## src/rtl/uart_rx_framer.sv

```systemverilog
// uart_rx_framer
// Oversampling UART receiver. The serial line is synchronized, a falling
// edge is confirmed by sampling mid start bit, and the data bits, optional
// parity bit and stop bit are then sampled mid-bit using a 16x tick.
// A completed frame is presented on a valid/ready output holding register.
//
// Ports
//   clk         rising-edge clock
//   reset       asynchronous active-high reset
//   tick_16x    one-clk enable at 16x baud; all bit timing counts these
//   rx          asynchronous serial input, idles high
//   rx_data     received word, first received bit in bit 0
//   rx_valid    rx_data / parity_err / frame_err are valid
//   rx_ready    consumer accepts the word
//   parity_err  parity mismatch for the held word
//   frame_err   stop bit sampled low for the held word
//   overrun     one-clk pulse when a completed frame is dropped
//   busy        receiver FSM is not idle
//   dbg_state_o current FSM state, for observation only
//
// Handshake: a word transfers on every clock where rx_valid && rx_ready.
// While rx_valid is high and not accepted, rx_data and both error flags
// hold stable. A frame completing in the same clock as an acceptance
// replaces the word and rx_valid stays high; a frame completing while the
// held word is not being accepted is dropped and overrun pulses.
module uart_rx_framer #(
  parameter int DATA_BITS  = 8,
  parameter int PARITY_EN  = 1,
  parameter int PARITY_ODD = 0
) (
  input  logic                 clk,
  input  logic                 reset,
  input  logic                 tick_16x,
  input  logic                 rx,
  output logic [DATA_BITS-1:0] rx_data,
  output logic                 rx_valid,
  input  logic                 rx_ready,
  output logic                 parity_err,
  output logic                 frame_err,
  output logic                 overrun,
  output logic                 busy,
  output logic [2:0]           dbg_state_o
);

  typedef enum logic [2:0] {
    S_IDLE   = 3'd0,
    S_START  = 3'd1,
    S_DATA   = 3'd2,
    S_PARITY = 3'd3,
    S_STOP   = 3'd4
  } state_e;

  localparam logic [3:0] LAST_BIT = 4'(DATA_BITS - 1);
  localparam logic       ODD_INV  = (PARITY_ODD != 0);
  localparam state_e     AFTER_DATA = (PARITY_EN != 0) ? S_PARITY : S_STOP;

  state_e                 state_q;
  logic                   rx_s1_q, rx_s2_q;
  logic [3:0]             cnt_q;
  logic [3:0]             bit_cnt_q;
  logic [DATA_BITS-1:0]   shift_q;
  logic                   perr_q;
  logic [DATA_BITS-1:0]   rx_data_q;
  logic                   rx_valid_q;
  logic                   parity_err_q;
  logic                   frame_err_q;
  logic                   overrun_q;

  always_ff @(posedge clk or posedge reset) begin
    if (reset) begin
      state_q      <= S_IDLE;
      rx_s1_q      <= 1'b1;
      rx_s2_q      <= 1'b1;
      cnt_q        <= 4'd0;
      bit_cnt_q    <= 4'd0;
      shift_q      <= '0;
      perr_q       <= 1'b0;
      rx_data_q    <= '0;
      rx_valid_q   <= 1'b0;
      parity_err_q <= 1'b0;
      frame_err_q  <= 1'b0;
      overrun_q    <= 1'b0;
    end else begin
      rx_s1_q   <= rx;
      rx_s2_q   <= rx_s1_q;
      overrun_q <= 1'b0;

      if (rx_valid_q && rx_ready) begin
        rx_valid_q <= 1'b0;
      end

      if (tick_16x) begin
        // Free-running between sample points; each state clears it on entry
        // so that counter==7 lands mid start bit and counter==15 mid bit.
        cnt_q <= cnt_q + 4'd1;
        case (state_q)
          S_IDLE: begin
            if (!rx_s2_q) begin
              state_q <= S_START;
              cnt_q   <= 4'd0;
            end
          end
          S_START: begin
            if (cnt_q == 4'd7) begin
              if (!rx_s2_q) begin
                state_q   <= S_DATA;
                cnt_q     <= 4'd0;
                bit_cnt_q <= 4'd0;
                perr_q    <= 1'b0;
              end else begin
                state_q <= S_IDLE;  // glitch: line went back high
              end
            end
          end
          S_DATA: begin
            if (cnt_q == 4'd15) begin
              // Shift in from the top so the first bit ends up in bit 0.
              shift_q   <= {rx_s2_q, shift_q[DATA_BITS-1:1]};
              bit_cnt_q <= bit_cnt_q + 4'd1;
              if (bit_cnt_q == LAST_BIT) begin
                bit_cnt_q <= 4'd0;
                state_q   <= AFTER_DATA;
              end
            end
          end
          S_PARITY: begin
            if (cnt_q == 4'd15) begin
              perr_q  <= rx_s2_q ^ (^shift_q) ^ ODD_INV;
              state_q <= S_STOP;
            end
          end
          S_STOP: begin
            if (cnt_q == 4'd15) begin
              state_q <= S_IDLE;
              if (!rx_valid_q || rx_ready) begin
                rx_data_q    <= shift_q;
                parity_err_q <= perr_q;
                frame_err_q  <= !rx_s2_q;
                rx_valid_q   <= 1'b1;
              end else begin
                overrun_q <= 1'b1;
              end
            end
          end
          default: state_q <= S_IDLE;
        endcase
      end
    end
  end

  assign rx_data     = rx_data_q;
  assign rx_valid    = rx_valid_q;
  assign parity_err  = parity_err_q;
  assign frame_err   = frame_err_q;
  assign overrun     = overrun_q;
  assign busy        = (state_q != S_IDLE);
  assign dbg_state_o = state_q;

endmodule
```

## config.mk

```make
export PLATFORM = ihp-sg13g2
export DESIGN_NAME = uart_rx_framer
export DESIGN_NICKNAME = d
export VERILOG_FILES = /design/src/rtl/uart_rx_framer.sv
export SDC_FILE = /design/constraint.sdc
export NUM_CORES = 1
export LEC_CHECK = 0
export ABC_CLOCK_PERIOD_IN_PS = 1800
export CAP_MARGIN = 5
export CORE_MARGIN = 24
export CORE_UTILIZATION = 35
export CTS_BUF_LIST = sg13g2_buf_4
export DETAILED_ROUTE_END_ITERATION = 7
export DONT_BUFFER_PORTS = 1
export PLACE_DENSITY_LB_ADDON = 0.2
export SKIP_LAST_GASP = 1
export SLEW_MARGIN = 20
export SYNTH_ARGS = -nofsm -noshare
export SYNTH_HDL_FRONTEND = slang
export SYNTH_SLANG_ARGS = --single-unit
```

## constraint.sdc

```tcl
create_clock -name clk -period 1.8 [get_ports clk]
set_input_delay 0.09 -clock clk [delete_from_list [all_inputs] [get_ports clk]]
set_output_delay 0.09 -clock clk [all_outputs]
set_load 0.1 [all_outputs]
```

==> flow_results.xml <==
<?xml version="1.0" encoding="UTF-8"?>
<metrics>
  <group name="place">
    <metric name="dp.final_hpwl" unit="um">3356</metric>
    <metric name="portBuffers" unit="">0</metric>
    <metric name="final_weighted_congestion_of_routability_driven_global_placement" unit="">0.4800</metric>
    <metric name="post_dp_cell_area" unit="um2">2928</metric>
    <metric name="placed_cells_incl_taps" unit="">149</metric>
    <metric name="placement.setup.worst_slack" unit="ns">0.4330</metric>
  </group>
  <group name="layout">
    <metric name="area_delta_synth_final" unit="%">8.166</metric>
    <metric name="multi_input_area" unit="um2">1107</metric>
    <metric name="n_fill_cell" unit="">500</metric>
    <metric name="antenna-diode-count" unit="">0</metric>
    <metric name="most-common-layout-cells" unit="">34 x sg13g2_dfrbpq_1, 20 x sg13g2_mux2_1, 16 x sg13g2_inv_1</metric>
    <metric name="finalNonFillerCells" unit="">166</metric>
    <metric name="num-nets-final" unit="">167</metric>
    <metric name="layout.cell_area.non_filler" unit="um2">3124</metric>
    <metric name="area.sequential" unit="um2">1666</metric>
    <metric name="layout.cells.most_common" unit="">sg13g2_dfrbpq_1</metric>
    <metric name="final_layout_size_suffix_gt1_frac" unit="">0.09639</metric>
  </group>
  <group name="detailed_routing">
    <metric name="wire_per_inst" unit="um">26.95</metric>
    <metric name="ant_nets" unit="">0</metric>
    <metric name="drc_errors" unit="">0</metric>
    <metric name="detail_route.first_pass.iterations" unit="">4</metric>
    <metric name="via_count" unit="">1070</metric>
    <metric name="drt-vias-per-instance" unit="">6.446</metric>
    <metric name="initial_detailed_routing_violation_count" unit="">59</metric>
    <metric name="route.final.wire_length" unit="um">4473</metric>
  </group>
  <group name="sta">
    <metric name="setup_slack" unit="ns">0.4280</metric>
    <metric name="fin_tns_setup" unit="ns">0</metric>
    <metric name="grt_setup_unrepaired" unit="">false</metric>
    <metric name="timing_max_transition_violations_final" unit="">0</metric>
    <metric name="maxSlewHeadroom" unit="">0.8212</metric>
    <metric name="worst_margin_slew" unit="ns">0.4482</metric>
    <metric name="skew" unit="ns">0.004162</metric>
    <metric name="setup_viol" unit="">0</metric>
    <metric name="fmaxAchievable" unit="MHz">728.9</metric>
    <metric name="drv_fanout" unit="">0</metric>
    <metric name="timing.final.hold_violations" unit="">0</metric>
    <metric name="layout_worst_path_cycle_share" unit="">0.7622</metric>
    <metric name="finalCriticalPeriod" unit="ns">1.372</metric>
  </group>
  <group name="worst_setup_path">
    <metric name="end_kind" unit="">flop</metric>
    <metric name="path_cells" unit="">and4_1, nand4_1, nand2b_2, buf_1, mux2_1</metric>
    <metric name="wp_data_required" unit="ns">1.90</metric>
    <metric name="critPathSlowestCell" unit="">sg13g2_dfrbpq_1</metric>
    <metric name="critical_path_peak_fanout" unit="">8</metric>
    <metric name="crit_path_start" unit="">cnt_q[0]</metric>
    <metric name="path_class" unit="">reg2reg</metric>
    <metric name="cp-start-kind" unit="">flop</metric>
    <metric name="r2r_cells" unit="">5</metric>
    <metric name="rr_startpoint" unit="">cnt_q[0]</metric>
    <metric name="reg2reg_setup_slack" unit="ns">0.43</metric>
    <metric name="rr_endpoint" unit="">rx_data[5]</metric>
    <metric name="crit_path_max_incr_delay" unit="ns">0.23</metric>
    <metric name="arrival" unit="ns">1.47</metric>
  </group>
  <group name="synthesis">
    <metric name="synthCells" unit="">138</metric>
    <metric name="synthDistinctLibCells" unit="">26</metric>
    <metric name="yosys_warnings" unit="">1</metric>
    <metric name="ys_seq_elements" unit="">34</metric>
    <metric name="postSynthAreaPerCell" unit="um2">20.93</metric>
    <metric name="synth.net_count" unit="">143</metric>
    <metric name="synth_area" unit="um2">2889</metric>
    <metric name="yosysSeqAreaShare" unit="">0.5766</metric>
  </group>
  <group name="floorplanning">
    <metric name="boundaryPins" unit="">21</metric>
    <metric name="well_tap_count" unit="">0</metric>
    <metric name="start_util" unit="">0.3662</metric>
    <metric name="core_area" unit="um2">7887</metric>
    <metric name="dieArea" unit="um2">19280</metric>
    <metric name="floorplan.die.width" unit="um">138.8</metric>
    <metric name="die_height" unit="um">138.8</metric>
    <metric name="rows" unit="">23</metric>
  </group>
  <group name="status">
    <metric name="result_of_the_run" unit="">finished, final reports clean</metric>
  </group>
  <group name="grt">
    <metric name="global_route.overflow_total" unit="">0</metric>
    <metric name="grt_pass1_wl" unit="um">7171</metric>
    <metric name="grt_pass1_vias" unit="">1180</metric>
    <metric name="grt_start_max_net_pins" unit="">9</metric>
    <metric name="antenna_found_initial" unit="">0</metric>
    <metric name="grtUsageTotal" unit="">0.03446</metric>
  </group>
  <group name="clock_tree">
    <metric name="cts_root_buf" unit="">sg13g2_buf_4</metric>
    <metric name="cts-resized-gates" unit="">0</metric>
    <metric name="cts_htree_levels" unit="">3</metric>
    <metric name="numCtsBuffers" unit="">9</metric>
    <metric name="max-clock-path-buffers" unit="">2</metric>
    <metric name="cts_tree" unit="">done</metric>
    <metric name="clock_sinks" unit="">34</metric>
    <metric name="clock_insertion_delay_at_the_later_pin_of_the_skew_report" unit="ns">0.22</metric>
    <metric name="cts.reportedPaths.clkPinSlew" unit="ns">0.04</metric>
  </group>
  <group name="worst_hold_path">
    <metric name="holdPathStages" unit="">2</metric>
    <metric name="worst_hold_path_type" unit="">in2reg</metric>
    <metric name="timing.hold.worst.start" unit="">rx_ready</metric>
    <metric name="min_to" unit="">overrun</metric>
  </group>
  <group name="power">
    <metric name="totalPowerFinal" unit="mW">1.930</metric>
    <metric name="static-leakage-power" unit="nW">308.1</metric>
    <metric name="ir_worst_vdd" unit="uV">4762</metric>
    <metric name="powerDensity" unit="nW/um2">617.8</metric>
  </group>
  <group name="run">
    <metric name="drv.max_cap_violation_count" unit="">0</metric>
  </group>
</metrics>
[kinds of logic (layout without fill, tap and decap cells)]
| logic type | after synthesis | in the layout | synth area share |
|---|---|---|---|
| compound gates | 15 | 15 | 0.04837 |
| mux | 21 | 21 | 0.1325 |
| xor+xnor | 11 | 11 | 0.05528 |
| flops | 34 | 34 | 0.5766 |
| buf+inv | 13 | 41 | 0.04020 |
| simple gates | 44 | 44 | 0.1470 |
[flip-flops by register name, indices dropped and copies added, names as in the netlist]
| signal | flops |
|---|---|
| rx_data | 8 |
| shift_q | 8 |
| bit_cnt_q | 4 |
| cnt_q | 4 |
| dbg_state_o | 3 |
| frame_err | 1 |
| overrun | 1 |
| parity_err | 1 |
| perr_q | 1 |
| rx_s1_q | 1 |
| rx_s2_q | 1 |
| rx_valid | 1 |
[critical path, delay by kind of cell (launching register included)]
kind	cells	cell delay (ns)
buffers and inverters	1	0.20
flip-flops	1	0.23
multiplexers	1	0.18
AND/OR/NAND/NOR	3	0.64
[Yosys cell counts (all sizes together)]
| cell | n | share of area |
|---|---|---|
| dfrbpq | 34 | 0.58 |
| mux2 | 21 | 0.13 |
| nor2 | 14 | 0.038 |
| inv | 10 | 0.019 |
| o21ai | 10 | 0.031 |
| xnor2 | 8 | 0.040 |
| nand2b | 7 | 0.028 |
| nor3 | 5 | 0.018 |
| a21oi | 4 | 0.013 |
| nand2 | 4 | 0.010 |
| buf | 3 | 0.021 |
| nand3 | 3 | 0.0094 |
| nand4 | 3 | 0.011 |
| xor2 | 3 | 0.015 |
| and4 | 2 | 0.010 |
| nor4 | 2 | 0.0075 |
| a21o | 1 | 0.0044 |
| and2 | 1 | 0.0031 |
| nand3b | 1 | 0.0044 |
| nor2b | 1 | 0.0031 |
| or3 | 1 | 0.0044 |
[final cells by class]
type                    instances  area share
clock inverters                 6     0.01045
flip-flops and latches         34      0.5331
repair buffers                 16     0.04297
clock buffers                   9     0.04181
inverters                      10     0.01742
multi-input cells              91      0.3542
[through the flow]
stage | utilization | hold slack (ns)
6_report | 0.3961 | 0.03689
5_1_grt | 0.3961 | 0.02580
4_1_cts | 0.3961 | 0.02592
3_5_place_dp | 0.3713 | 0.1476
3_3_place_gp | 0.3713 | 0.1451
2_1_floorplan | - | 0.1408
[repair_timing]
action / CTS / global route
hold buffers: 2 / 0
setup buffers: 0 / 0
hold endpoints to repair: 2 / 0
[worst max path at each step]
stage	end	slack [ns]	cells after the start
finish	rx_data[5]	0.43	5
global route	rx_data[5]	0.34	5
CTS	rx_data[4]	0.42	5
detailed placement	rx_data[4]	0.43	5
global placement	rx_data[0]	0.53	5
floorplan	cnt_q[0]	0.13	5
[per-layer routing]
layer   track usage  wire length, um  vias up
Metal1            -                -      558
Metal2      0.08381             2357      500
Metal3      0.05695             2079       10
Metal4            0               23        2
Metal5            0               13        -
[power breakdown]
group,total (mW),switching (mW),internal [mW]
Combinational,0.376,0.257,0.119
Sequential,1.18,0.0546,1.12
Clock,0.377,0.184,0.193
Total,1.93,0.496,1.43
Note: power is estimated with default switching activity, not from simulation.
